--- src/rtl/lcd_pkg.sv ---
// lcd_pkg: panel geometry defaults, FSM state and pixel types shared by the raster controller
package lcd_pkg;
  localparam int H_ACT_D  = 480;
  localparam int H_FP_D   = 2;
  localparam int H_SYNC_D = 41;
  localparam int H_BP_D   = 2;
  localparam int V_ACT_D  = 272;
  localparam int V_FP_D   = 2;
  localparam int V_SYNC_D = 10;
  localparam int V_BP_D   = 2;
  localparam int CW_D     = 10;
  localparam int H_TOT_D  = H_ACT_D + H_FP_D + H_SYNC_D + H_BP_D;
  localparam int V_TOT_D  = V_ACT_D + V_FP_D + V_SYNC_D + V_BP_D;
  typedef enum logic [1:0] {IDLE, RUN, STOP} state_e;
  typedef struct packed {
    logic [7:0] r;
    logic [7:0] g;
    logic [7:0] b;
  } rgb888_t;
endpackage

--- src/rtl/lcd_timing_counter.sv ---
// lcd_timing_counter: h/v raster counters with wrap flags and active/sync decode
module lcd_timing_counter
  import lcd_pkg::*;
#(
  parameter int H_ACT  = H_ACT_D,
  parameter int H_FP   = H_FP_D,
  parameter int H_SYNC = H_SYNC_D,
  parameter int H_BP   = H_BP_D,
  parameter int V_ACT  = V_ACT_D,
  parameter int V_FP   = V_FP_D,
  parameter int V_SYNC = V_SYNC_D,
  parameter int V_BP   = V_BP_D,
  parameter int CW     = CW_D
) (
  input  logic          clk,
  input  logic          rst,
  input  logic          clr,
  input  logic          inc,
  output logic [CW-1:0] h,
  output logic [CW-1:0] v,
  output logic          line_end,
  output logic          frame_end,
  output logic          act,
  output logic          hs_n,
  output logic          vs_n
);
  localparam int H_TOT = H_ACT + H_FP + H_SYNC + H_BP;
  localparam int V_TOT = V_ACT + V_FP + V_SYNC + V_BP;
  logic [CW-1:0] h_q, h_d, v_q, v_d;
  // next counter values plus position decode of the current counters
  always_comb begin
    line_end  = h_q == CW'(H_TOT - 1);
    frame_end = line_end && v_q == CW'(V_TOT - 1);
    h_d = clr ? '0 : !inc ? h_q : line_end ? '0 : h_q + CW'(1);
    v_d = clr ? '0 : !(inc && line_end) ? v_q : frame_end ? '0 : v_q + CW'(1);
    act  = h_q < CW'(H_ACT) && v_q < CW'(V_ACT);
    hs_n = !(h_q >= CW'(H_ACT + H_FP) && h_q < CW'(H_ACT + H_FP + H_SYNC));
    vs_n = !(v_q >= CW'(V_ACT + V_FP) && v_q < CW'(V_ACT + V_FP + V_SYNC));
  end
  // counter registers
  always_ff @(posedge clk) begin
    if (rst) begin
      h_q <= '0;
      v_q <= '0;
    end else begin
      h_q <= h_d;
      v_q <= v_d;
    end
  end
  assign h = h_q;
  assign v = v_q;
endmodule

--- src/rtl/lcd_raster_ctrl.sv ---
// lcd_raster_ctrl: start/stop raster scan sequencer driving an LCD model from a pixel source
module lcd_raster_ctrl
  import lcd_pkg::*;
#(
  parameter int H_ACT  = H_ACT_D,
  parameter int H_FP   = H_FP_D,
  parameter int H_SYNC = H_SYNC_D,
  parameter int H_BP   = H_BP_D,
  parameter int V_ACT  = V_ACT_D,
  parameter int V_FP   = V_FP_D,
  parameter int V_SYNC = V_SYNC_D,
  parameter int V_BP   = V_BP_D,
  parameter int CW     = CW_D
) (
  input  logic          clk,
  input  logic          rst,
  input  logic          en,
  output logic [CW-1:0] src_x,
  output logic [CW-1:0] src_y,
  output logic          src_act,
  input  logic [7:0]    src_r,
  input  logic [7:0]    src_g,
  input  logic [7:0]    src_b,
  output logic [CW-1:0] lcd_x,
  output logic [CW-1:0] lcd_y,
  output logic [7:0]    lcd_r,
  output logic [7:0]    lcd_g,
  output logic [7:0]    lcd_b,
  output logic          lcd_de,
  output logic          lcd_hsync,
  output logic          lcd_vsync,
  output logic          frame_start,
  output logic          busy,
  output logic [15:0]   frame_cnt
);
  state_e        state_q, state_d;
  logic [CW-1:0] h, v;
  logic          line_end, frame_end, act, hs_n, vs_n, idle;
  logic [CW-1:0] x_q, x_d, y_q, y_d;
  rgb888_t       rgb_q, rgb_d;
  logic          de_q, de_d, hs_q, hs_d, vs_q, vs_d, fs_q, fs_d;
  logic [15:0]   cnt_q, cnt_d;

  lcd_timing_counter #(
    .H_ACT(H_ACT), .H_FP(H_FP), .H_SYNC(H_SYNC), .H_BP(H_BP),
    .V_ACT(V_ACT), .V_FP(V_FP), .V_SYNC(V_SYNC), .V_BP(V_BP), .CW(CW)
  ) u_cnt (
    .clk(clk), .rst(rst), .clr(idle), .inc(!idle),
    .h(h), .v(v), .line_end(line_end), .frame_end(frame_end),
    .act(act), .hs_n(hs_n), .vs_n(vs_n)
  );

  // scan FSM: STOP keeps scanning and only drops to IDLE at the frame boundary
  always_comb begin
    idle    = state_q == IDLE;
    state_d = en ? RUN : idle ? IDLE : (state_q == STOP && frame_end) ? IDLE : STOP;
  end

  // stage-1 next values: coordinates hold their last active value during blanking
  always_comb begin
    src_act = act && !idle;
    de_d    = src_act;
    x_d     = src_act ? h : x_q;
    y_d     = src_act ? v : y_q;
    rgb_d   = src_act ? rgb888_t'({src_r, src_g, src_b}) : '0;
    hs_d    = idle ? 1'b1 : hs_n;
    vs_d    = idle ? 1'b1 : vs_n;
    fs_d    = src_act && h == '0 && v == '0;
    cnt_d   = cnt_q + {15'd0, fs_d};
  end

  // state and output pipeline registers
  always_ff @(posedge clk) begin
    if (rst) begin
      state_q <= IDLE;
      de_q    <= 1'b0;
      x_q     <= '0;
      y_q     <= '0;
      rgb_q   <= '0;
      hs_q    <= 1'b1;
      vs_q    <= 1'b1;
      fs_q    <= 1'b0;
      cnt_q   <= '0;
    end else begin
      state_q <= state_d;
      de_q    <= de_d;
      x_q     <= x_d;
      y_q     <= y_d;
      rgb_q   <= rgb_d;
      hs_q    <= hs_d;
      vs_q    <= vs_d;
      fs_q    <= fs_d;
      cnt_q   <= cnt_d;
    end
  end

  assign src_x       = h;
  assign src_y       = v;
  assign lcd_x       = x_q;
  assign lcd_y       = y_q;
  assign lcd_r       = rgb_q.r;
  assign lcd_g       = rgb_q.g;
  assign lcd_b       = rgb_q.b;
  assign lcd_de      = de_q;
  assign lcd_hsync   = hs_q;
  assign lcd_vsync   = vs_q;
  assign frame_start = fs_q;
  assign busy        = !idle;
  assign frame_cnt   = cnt_q;
endmodule
--- config.mk ---
export PLATFORM = asap7
export DESIGN_NAME = lcd_raster_ctrl
export DESIGN_NICKNAME = d
export VERILOG_FILES = /design/src/rtl/lcd_pkg.sv /design/src/rtl/lcd_timing_counter.sv /design/src/rtl/lcd_raster_ctrl.sv
export SDC_FILE = /design/constraint.sdc
export NUM_CORES = 1
export LEC_CHECK = 0
export ABC_AREA = 1
export BUFFER_PORTS_ARGS = -buffer_cell BUFx2_ASAP7_75t_R
export CAP_MARGIN = 40
export CORE_MARGIN = 2
export CORE_UTILIZATION = 45
export CORNER = BC
export DETAILED_ROUTE_END_ITERATION = 8
export MAX_ROUTING_LAYER = M5
export PLACE_DENSITY = 0.79
export SLEW_MARGIN = 10
export SYNTH_ARGS = -nofsm -noshare
export SYNTH_HDL_FRONTEND = slang
export SYNTH_SLANG_ARGS = --single-unit
--- constraint.sdc ---
# times in ps, capacitances in fF
create_clock -name clk -period 280 [get_ports clk]
set_input_delay 42 -clock clk [delete_from_list [all_inputs] [get_ports clk]]
set_output_delay 42 -clock clk [all_outputs]
set_load 3 [all_outputs]
---- Yosys cells after proc, flatten, opt, wreduce, memory -nomap -nowiden ----
Index checks and enable logic that the tools add are counted.
operators by class
  $add $sub $neg .......................... 3
  reduce and logical (&&, ||, !) cells .... 19
  equal/unequal tests ..................... 3
  multiplexer cells ....................... 4
  bitwise logic cells ..................... 1
  order comparisons ....................... 6
operators with widths
  cell                                                                           count
  10-bit by 9-bit less-than comparator with 1-bit output, second input constant  3
  10-bit by 1-bit adder with 10-bit output, second input constant                2
  10-bit by 9-bit >= comparator with 1-bit output, second input constant         2
  10-bit zero test                                                               2
  16-bit by 1-bit adder with 16-bit output                                       1
  10-bit == test, second input constant                                          1
  10-bit by 9-bit == test with 1-bit output, second input constant               1
  10-bit less-than comparator, second input constant                             1
  10-bit 2-to-1 mux                                                              1
  1-bit logical AND                                                              9
  3-bit OR reduction                                                             2
  2-bit OR reduction                                                             2
  1-bit zero test                                                                3
  2-bit == test, second input constant                                           1
  2-bit zero test                                                                1
  1-bit 2-to-1 mux                                                               2
  2-bit 2-to-1 mux                                                               1
  1-bit NOT                                                                      1
word-level totals
  register bits ........................... 86
  output and inout port bits .............. 86
  logic and storage cells ................. 50
  input bits .............................. 27

---- Depth between registers and ports, before layout ----
Gate-level depths: netlist of the first run.
  depth after elaboration ................. 6
  mapped depth ............................ 10
  gate-level depth less buffers ........... 10

---- Cells and area by module ----
From an unflattened synthesis of the first run, not the netlist that was laid out.
unflattened totals
  cells, all modules ...................... 507
  area, all modules ....................... 63.525 um2
modules (own cells, without submodules)
  module              times used  area an instance (um2)  cells each  seq. area each (um2)
  lcd_raster_ctrl     1           43.448                  341         19.246
  lcd_timing_counter  1           20.077                  166         5.832

---- Worst setup path before layout of the first run ----
OpenSTA, ideal clock, no wires.
  path kind ............................... flip-flop to flip-flop
  from .................................... reg u_cnt.v_q[8] (netlist: u_cnt.v[8])
  to ...................................... reg cnt_q[14] (netlist: frame_cnt[14])
  setup slack ............................. 74.3 ps
  library setup time ...................... 15.4 ps
  data required time ...................... 264.6 ps
  period minus slack after synthesis ...... 205.7 ps
  data arrival time ....................... 190.3 ps
  path buffers ............................ 0
  cell stages (with the launch flop) ...... 11
  cell sequence ........................... DFFHQNx1 -> NAND2x1 -> NOR2x2 -> NAND3x2 -> NOR2x2 -> NAND3x2 -> INVx3 -> NAND2x2 -> NOR2x2 -> AND2x4 -> NOR2x2
between the ends
  longest elaborated chain between the ends .. 6
  elaborated cells on any way between the ends .. 7
  classes of those cells .................. add/sub (1); order compare (1); reduce/logical (5)
RTL lines
  what                                                    line                      source
  start: declaration                                      lcd_timing_counter.sv:29  logic [CW-1:0] h_q, h_d, v_q, v_d;
  start signal: assignment                                lcd_timing_counter.sv:47  v_q <= v_d;
  10-bit by 9-bit less-than comparator with 1-bit output  lcd_timing_counter.sv:36  act = h_q < CW'(H_ACT) && v_q < CW'(V_ACT);
  1-bit logical AND                                       lcd_timing_counter.sv:36
  1-bit logical AND                                       lcd_raster_ctrl.sv:61     src_act = act && !idle;
  1-bit logical AND                                       lcd_raster_ctrl.sv:68     fs_d = src_act && h == '0 && v == '0;
  1-bit logical AND *                                     lcd_raster_ctrl.sv:68
  16-bit by 1-bit adder with 16-bit output *              lcd_raster_ctrl.sv:69     cnt_d = cnt_q + {15'd0, fs_d};
  end signal: assignment                                  lcd_raster_ctrl.sv:93     cnt_q <= cnt_d;
  end: declaration                                        lcd_raster_ctrl.sv:42     logic [15:0] cnt_q, cnt_d;
Mark *: on every way between the ends. The rest lies on a longest branch, timed or not.
A chain may end at the register's enable or synchronous reset.

---- Worst setup path in the final report of the first run ----
  from .................................... reg u_cnt.v_q[4] (netlist: u_cnt.v[4])
  to ...................................... out src_act
between the ends
  longest elaborated chain between the ends .. 3
RTL lines
  what                                                    line                      source
  10-bit by 9-bit less-than comparator with 1-bit output  lcd_timing_counter.sv:36
  1-bit logical AND                                       lcd_timing_counter.sv:36
  1-bit logical AND                                       lcd_raster_ctrl.sv:61
  end: declaration                                        lcd_raster_ctrl.sv:20     output logic src_act,
No other way between the ends.

==> qor.yml, run 1 <==
critPathRequiredTime_ps: 238
ys_types: 28
p_switching_w: 0.0002220
route.m4.wl_um: 129
p_int_w: 0.0007274
combPwrFrac: 0.113
synthArstFlopShare: 0
clk_pin_slew_worst_paths_ps: 18
cts_sinks: 86
grt_use_m3: 0.1169
port_buffers: 112
grt_setup_unrepaired: "false"
critPathArrivalTime_ps: 225
drtAntennaViolNets: 0
min_from: "src_b[4]"
hold_ws_ps: 3.448
cts_tree: "built"
cts_max_path_buffers: 2
io_pins: 113
cts_resized: 0
cp_common_cell: "NOR2x2"
cts_root_buffer: "BUFx4"
crit_type: "flip-flop to output port"
slew_headroom: 0.7412
final_common_cell: "BUFx2"
report.final.slew_viol_count: 0
grt_overflow: 0
clkPwrFrac: 0.378
finClkSkew_ps: 3.344
synth_warnings: 1
cts_made_buffers: 9
path_delay_family: "simple AND/OR/NAND/NOR gates"
timing.rr.end: "lcd_x[3]"
final_cell_mix: "114 x BUFx2, 104 x INVx1, 86 x DFFHQNx1"
hold_end: "lcd_b[4]"
place.gp.congestion: 0.6151
htreeDepth: 3
layout-drive-gt1-share: 0.3890
via_per_inst: 6.033
synth_flop_cell: "DFFHQNx1"
die_h_um: 15.28
ys_seq_elements: 86
antennaDiodeCount: 0
r2r_cells: 7
fp-row-count: 41
remaining_drc_errors: 0
status: "completed"
fin_tns_setup_ps: 0
area.growth.synth_to_final_pct: 21.58
grt.total_usage: 0.08284
start_kind: "flip-flop"
critPathMaxFanout: 18
rr_startpoint: "u_cnt.v[4]"
synth_nets: 487
swShare: 0.2338
end_kind: "output port"
synth-seq-area-share: 0.4377
syn_inst: 460
power_frac_seq: 0.509
crit_path_max_incr_delay_ps: 56
wl_per_cell_um: 1.839
cp_cell_sequence: "NAND2x2 > NOR2x2 > NOR2x2 > NOR2x2 > BUFx3 > BUFx2"
multi_input_area_um2: 26.51
fmax_ghz: 3.749
vias: 4000
powerDensity_nw_per_um2: 13630
post-route-util: 0.5603
p_leak_nw: 43.34
drtIter0Drc: 73
wl_mm: 1.219
wl_m2_um: 485
dieArea_um2: 233.6
busiest_layer: "M2"
dpl-instance-area_um2: 67.35
seq_area_um2: 25.08
setup_viol: 0
use_m4: 0.02921
min_period_ps: 266.7
hold_viol: 0
grt_first_pass_wirelength_mm: 1.871
holdCritPathClass: "primary input to flip-flop"
wl_m3_um: 527
peakVddDrop_mv: 7.364
synth.avg_cell_area_um2: 0.1246
hpwl_mm: 1.004
critPathBufInv: 2
cap_violations: 0
period_share: 0.9526
r2r_slack_ps: 53
grt_pass1_vias: 3792
synth_area_um2: 57.30
start_util: 0.4608
grt_max_degree: 37
core_um2: 124.3
die_width_um: 15.28
n_fill_cell: 651
tightest_slew_ps: 82.82
hold_path_depth: 2
first_pass_iters: 2
fin_area_um2: 69.66
insertion_delay_ps: 48
use_m2: 0.1363
slowest_stage: "DFFHQNx1"
nets: 603
==> worst register-to-register path, stage by stage, from the launching register on <==
cell and delay [ps]:
DFFHQNx1 56, NAND2x2 19, NOR2x2 17, NOR2x2 11, NOR2x2 18, BUFx3 35, INVx2 37, OA21x2 26
==> per-layer routing <==
layer | share of wire | up-vias
M5 | 0.064 | 0
M2 | 0.40 | 2058
M1 | - | 1657
M7 | 0 | -
M3 | 0.43 | 218
M4 | 0.11 | 67
M6 | 0 | 0
==> synthesized netlist by cell type (4+ instances only) <==
cell type,instances,area share
NOR2x1,37,0.056
NOR2x2,12,0.031
NOR3x1,4,0.011
NAND3x1,7,0.020
DFFHQNx1,86,0.44
AND4x1,5,0.0089
AND2x2,16,0.024
INVx1,104,0.079
AO21x1,12,0.018
OA21x2,46,0.082
NAND2x2,6,0.015
NAND2x1,30,0.046
BUFx2,9,0.011
OAI21x1,7,0.014
AOI21x1,7,0.014
AND3x1,48,0.073
==> sequential cells by signal (all words and copies together) (netlist names) <==
register	count
frame_cnt	16
lcd_x	10
lcd_y	10
u_cnt.h	10
u_cnt.v	10
lcd_b	8
lcd_g	8
lcd_r	8
state_q	2
frame_start	1
lcd_de	1
lcd_hsync	1
lcd_vsync	1
==> cells by family after synthesis <==
kind of cell,share of synthesized area
AOI/OAI and AO/OA,0.1389
xor gates and xnor gates,0.008397
buffers and inverters,0.09975
DFF,0.4377
and+or+nand+nor,0.3153
==> repair_timing <==
action                                 in CTS  in global routing
endpoints found under the hold margin       1                  0
hold buffers                                1                  0
setup buffers                               0                  0
==> worst max path at each step <==
| stage | end | cells after the start | startpoint | slack [ps] |
|---|---|---|---|---|
| 3_3_place_gp | lcd_x[9] | 7 | u_cnt.v[4] | 56 |
| 5_1_grt | src_act | 6 | u_cnt.v[9] | 4 |
| 4_1_cts | src_act | 6 | u_cnt.v[9] | 13 |
| 2_1_floorplan | frame_cnt[14] | 10 | u_cnt.v[8] | 74 |
| 3_5_place_dp | lcd_x[0] | 7 | u_cnt.v[9] | 52 |
| 6_report | src_act | 6 | u_cnt.v[4] | 13 |
==> per-stage QoR <==
stage                     instances  setup WS (ps)  power (W)
after floorplan                 460          74.32  0.0005778
after global placement          646          55.91  0.0006080
after detailed placement        646          51.73  0.0006088
after CTS                       663          13.26  0.0009540
after global routing            663          4.131  0.0009706
final                           663          13.28  0.0009494
==> area by class of cell <==
cell class	instances	share of cell area
inverter	108	0.06886
sequential	86	0.3600
timing repair buffer	117	0.1241
multi-input combinational	254	0.3805
clock buffer	16	0.03223
tap	82	0.03432
==> power groups by stage <==
stage | Combinational, W | Sequential (W) | Clock, W
CTS | 0.000109 | 0.000483 | 0.000362
finish | 0.000108 | 0.000483 | 0.000359
global placement | 0.000108 | 0.000500 | 0
floorplan | 0.0000777 | 0.000500 | 0
detailed placement | 0.000108 | 0.000501 | 0
global route | 0.000113 | 0.000483 | 0.000375
No activity file was read; power rests on OpenSTA's default activity.
==> run 2, diff against run 1 <==
--- a/config.mk
+++ b/config.mk
@@ -6,14 +6,14 @@
 export NUM_CORES = 1
 export LEC_CHECK = 0
 export ABC_AREA = 1
+export ABC_CLOCK_PERIOD_IN_PS = 280
 export BUFFER_PORTS_ARGS = -buffer_cell BUFx2_ASAP7_75t_R
 export CAP_MARGIN = 40
 export CORE_MARGIN = 2
-export CORE_UTILIZATION = 45
+export CORE_UTILIZATION = 54
 export CORNER = BC
 export DETAILED_ROUTE_END_ITERATION = 8
-export MAX_ROUTING_LAYER = M5
-export PLACE_DENSITY = 0.79
+export PLACE_DENSITY = 0.9
 export SLEW_MARGIN = 10
 export SYNTH_ARGS = -nofsm -noshare
 export SYNTH_HDL_FRONTEND = slang
==> qor.yml, run 2 (synthesized netlist as in run 1, its figures left out) <==
min_period_ps: 260.0  # -6.677 ps
grt_max_degree: 47  # +27%
holdCritPathClass: "primary input to flip-flop"
critPathMaxFanout: 16  # -2
status: "completed"
grt_overflow: 0  # unchanged
critPathRequiredTime_ps: 238  # about the same
largest_register_ffs: 16  # unchanged
first_pass_iters: 4  # +2
hold_viol: 0  # unchanged
drtAntennaViolNets: 0  # unchanged
r2r_cells: 7  # unchanged
hold_path_depth: 3  # +1
cts_sinks: 86  # unchanged
powerDensity_nw_per_um2: 14180  # +4.0%
htreeDepth: 3  # unchanged
layout-drive-gt1-share: 0.4132  # +0.02424
cap_violations: 0  # unchanged
die_width_um: 14.30  # -6.4%
clk_pin_slew_worst_paths_ps: 33  # +15 ps
p_int_w: 0.0007722  # +6.2%
period_share: 0.9287  # -0.02384
fp-row-count: 37  # -9.8%
fmax_ghz: 3.846  # +2.6%
setup_viol: 0  # unchanged
wl_per_cell_um: 1.898  # +3.3%
grt_first_pass_wirelength_mm: 2.046  # +9.4%
cts_max_path_buffers: 2  # unchanged
nets: 627  # +4.0%
start_kind: "flip-flop"
peakVddDrop_mv: 8.055  # +9.4%
insertion_delay_ps: 50  # +2 ps
critPathArrivalTime_ps: 218  # -7 ps
finClkSkew_ps: 4.532  # +1.188 ps
antennaDiodeCount: 0  # unchanged
slew_headroom: 0.7115  # -0.02971
final_cell_mix: "147 x BUFx2, 104 x INVx1, 86 x DFFHQNx1"
remaining_drc_errors: 0  # unchanged
cts_tree: "built"
grt_setup_unrepaired: "false"
vias: 4214  # +5.4%
hpwl_mm: 1.003  # about the same
p_leak_nw: 44.86  # +3.5%
p_switching_w: 0.0002427  # +9.3%
start_util: 0.5620  # +0.1012
power_frac_seq: 0.476  # -0.033
cts_made_buffers: 9  # unchanged
cts_root_buffer: "BUFx2"
area.growth.synth_to_final_pct: 24.91
die_h_um: 14.30  # -6.4%
grt_pass1_vias: 4044  # +6.6%
combPwrFrac: 0.114  # about the same
post-route-util: 0.7020  # +0.1417
fin_tns_setup_ps: 0  # unchanged
dieArea_um2: 204.5  # -12%
swShare: 0.2391  # +0.005267
clkPwrFrac: 0.410  # +0.032
wl_mm: 1.289  # +5.7%
via_per_inst: 6.206  # +2.9%
io_pins: 113  # unchanged
core_um2: 102.0  # -18%
end_kind: "output port"
crit_type: "flip-flop to output port"
grt.total_usage: 0.07648  # -0.006354
port_buffers: 112  # unchanged
final_common_cell: "BUFx2"
drtIter0Drc: 134  # +84%
tightest_slew_ps: 92.33  # +9.508 ps
place.gp.congestion: 0.5570  # -9.4%
report.final.slew_viol_count: 0  # unchanged
cts_resized: 0  # unchanged
-- run 2: changes by cell type in the layout (fill, tap and decap cells not counted) --
cell    previous run  this run
BUFx2            114       147
INVx6              0         1
BUFx3              3         2
INVx5              0         1
BUFx4              9         0
BUFx24             1         3
BUFx4f             3         0
-- run 2: timing repair --
item	4_1_cts	5_1_grt
setup buffers	0	0
hold buffers	25	1
hold endpoints to repair	25	1
-- run 2: critical path: stages (launching register included) --
cell,delay [ps]
DFFHQNx1,59
NAND2x2,23
NOR2x2,14
NAND2x2,12
NOR2x2,26
BUFx2,28
-- run 2: path summary, 6_finish.rpt --
path	endpoint	startpoint	slack, ps
worst max-delay path	src_act	u_cnt.v[9]	20
worst min-delay path	state_q[1]	en	8
worst max register to register	lcd_y[9]	u_cnt.v[9]	31
worst min register to register	lcd_x[9]	lcd_x[9]	45
-- run 2: routing by layer --
layer	vias up	part of all wire	wire, um	global-route usage
M5	2	0.047	61	0.02924
M1	1705	-	-	-
M2	2172	0.36	466	0.1595
M3	259	0.49	629	0.1537
M7	-	0	0	0
M6	0	0	0	0
M4	76	0.10	131	0.02972
-- run 2: metrics by stage --
step	instances	hold slack (ps)	instance area, um^2	setup WS (ps)	total power (W)
finish	679	7.779	71.57	19.96	0.001015
global placement	637	43.65	67.02	47.95	0.0006072
floorplan	460	36.73	57.30	74.32	0.0005778
global route	679	4.406	71.57	10.61	0.001035
CTS	678	0.02235	71.50	20.53	0.001017
detailed placement	637	43.95	67.02	42.67	0.0006084
-- run 2: area by class of cell --
type,instances,area [um^2]
clock buffers,14,2.435
clock inverters,2,0.2187
inverters,108,4.797
well taps,74,2.158
multi-input cells,254,26.51
fillers,503,30.38
repair buffers,141,10.38
flip-flops and latches,86,25.08
-- run 2: power groups by stage --
stage	sequential [W]	clock [W]	combinational (W)
4_1_cts	0.000483	0.000418	0.000116
5_1_grt	0.000484	0.000430	0.000121
6_report	0.000483	0.000416	0.000116
3_5_place_dp	0.000501	0	0.000108
2_1_floorplan	0.000500	0	0.0000777
3_3_place_gp	0.000500	0	0.000107
==> run 3, diff against run 2 <==
--- a/config.mk
+++ b/config.mk
@@ -7,7 +7,7 @@
 export LEC_CHECK = 0
 export ABC_AREA = 1
 export ABC_CLOCK_PERIOD_IN_PS = 280
-export BUFFER_PORTS_ARGS = -buffer_cell BUFx2_ASAP7_75t_R
+export BUFFER_PORTS_ARGS = -buffer_cell BUFx4_ASAP7_75t_R
 export CAP_MARGIN = 40
 export CORE_MARGIN = 2
 export CORE_UTILIZATION = 54
==> qor.yml, run 3 (synthesized netlist as in run 1, its figures left out) <==
critPathMaxFanout: 18  # +2
dieArea_um2: 204.5  # unchanged
fin_ws_ps: 9.567  # -10.39 ps
report.final.slew_viol_count: 0  # unchanged
wl_per_cell_um: 1.930  # +1.6%
crit_type: "flip-flop to output port"
vias: 4144  # -1.7%
pre_cts_slack_ps: 59.85  # +17.19 ps
cts_tree: "built"
p_leak_nw: 46.52  # +3.7%
route.m4.wl_um: 152  # +16%
fmax_ghz: 3.698  # -3.8%
insertion_delay_ps: 49  # about the same
swShare: 0.2630  # +0.02393
period_share: 0.9658  # +0.03710
cts_root_buffer: "BUFx2"
drtIter0Drc: 80  # -40%
powerDensity_nw_per_um2: 11670  # -18%
fp-row-count: 37  # unchanged
clkPwrFrac: 0.278  # -0.132
status: "completed"
peakVddDrop_mv: 5.365  # -33%
largest_register_ffs: 16  # unchanged
critPathRequiredTime_ps: 238  # about the same
die_width_um: 14.30  # unchanged
cts_max_path_buffers: 2  # unchanged
clk_pin_slew_worst_paths_ps: 30  # -3 ps
power_frac_seq: 0.576  # +0.100
grt.total_usage: 0.07401  # -0.002478
hpwl_mm: 1.018  # +1.5%
p_int_w: 0.0006172  # -20%
p_switching_w: 0.0002203  # -9.2%
min_period_ps: 270.4  # +10.39 ps
cap_violations: 0  # unchanged
tightest_slew_ps: 60.52  # -31.81 ps
start_util: 0.5620  # unchanged
cts_sinks: 86  # unchanged
antennaDiodeCount: 0  # unchanged
wl_m2_um: 464  # -0.43%
hold_viol: 0  # unchanged
grt_max_degree: 33  # -30%
place.gp.congestion: 0.5566  # about the same
port_buffers: 112  # unchanged
cts_made_buffers: 9  # unchanged
finClkSkew_ps: 4.750  # +0.2175 ps
core_um2: 102.0  # unchanged
remaining_drc_errors: 0  # unchanged
start_kind: "flip-flop"
grt_setup_unrepaired: "false"
nets: 604  # -3.7%
grt_first_pass_wirelength_mm: 1.977  # -3.4%
holdCritPathClass: "primary input to flip-flop"
first_pass_iters: 3  # -1
grt_overflow: 0  # unchanged
die_h_um: 14.30  # unchanged
htreeDepth: 3  # unchanged
wl_m3_um: 581  # -7.6%
drtAntennaViolNets: 0  # unchanged
critPathArrivalTime_ps: 228  # +10 ps
slew_headroom: 0.8109  # +0.09942
final_cell_mix: "112 x BUFx4, 104 x INVx1, 82 x DFFHQNx1"
combPwrFrac: 0.146  # +0.032
grt_pass1_vias: 3863  # -4.5%
io_pins: 113  # unchanged
via_per_inst: 6.336  # +2.1%
end_kind: "output port"
final_common_cell: "BUFx4"
wl_mm: 1.262  # -2.1%
n_fill_cell: 493  # -2.0%
area.growth.synth_to_final_pct: 25.22
layout-drive-gt1-share: 0.3948  # -0.01840
setup_viol: 0  # unchanged
fin_tns_setup_ps: 0  # unchanged
## run 3: cell count changes in the layout (fill, tap and decap cells not counted), moves of 2 or more
cell / change
DFFHQNx2: +4
BUFx3: +3
BUFx4: +112
BUFx24: -3
BUFx2: -136
DFFHQNx1: -4
INVx3: +2
## run 3: layer usage
layer | global-route usage | vias to the layer above | part of all wire
M6 | 0 | 0 | 0
M1 | - | 1657 | -
M7 | 0 | - | 0
M2 | 0.1607 | 2139 | 0.37
M3 | 0.1388 | 270 | 0.46
M5 | 0.02789 | 0 | 0.051
M4 | 0.03521 | 78 | 0.12
## run 3: final timing paths
path / startpoint / slack [ps] / cells past startpoint / end
hold reg to reg: lcd_y[9] / 45 / 2 / lcd_y[9]
setup reg to reg: u_cnt.v[6] / 60 / 7 / lcd_x[9]
setup / recovery: u_cnt.v[6] / 10 / 6 / src_act
hold / removal: rst / 4 / 2 / frame_cnt[11]
## run 3: final cells by class
cell class / instances / area, um^2 / share of cell area
inverter: 108 / 4.797 / 0.06686
multi-input combinational: 254 / 26.51 / 0.3694
sequential: 86 / 25.14 / 0.3503
tap: 74 / 2.158 / 0.03008
clock inverter: 3 / 0.2479 / 0.003455
clock buffer: 11 / 0.9623 / 0.01341
timing repair buffer: 118 / 11.94 / 0.1664
## run 3: metrics by stage
| step | hold slack [ps] | power, W | area, um^2 | util | instances |
|---|---|---|---|---|---|
| after detailed placement | 43.69 | 0.0006226 | 70.32 | 0.6897 | 638 |
| after global placement | 43.41 | 0.0006212 | 70.32 | 0.6897 | 638 |
| final | 4.493 | 0.0008376 | 71.75 | 0.7037 | 654 |
| after CTS | 0.8312 | 0.0008407 | 71.53 | 0.7016 | 652 |
| after floorplan | 36.73 | 0.0005778 | 57.30 | - | 460 |
| after global routing | 1.584 | 0.0008601 | 71.75 | 0.7037 | 654 |
## run 3: repair_timing
item,4_1_cts,5_1_grt
hold buffers,0,1
resized for setup,0,4
endpoints found under the setup margin,0,1
setup buffers,0,1
endpoints found under the hold margin,0,1
## run 3: power by group through the flow
stage                     clock network, W  logic [W]  registers (W)
after floorplan                          0  0.0000777       0.000500
after global placement                   0   0.000121       0.000500
after detailed placement                 0   0.000122       0.000501
after CTS                         0.000236   0.000123       0.000482
after global routing              0.000250   0.000127       0.000483
final                             0.000233   0.000122       0.000482
## run 3: worst max-delay path, cell delays in order (launching register included)
cell	delay, ps
DFFHQNx2	57
NAND2x2	16
NOR2x2	17
NOR2x2	11
NOR2x2	18
BUFx3	29
BUFx4	27
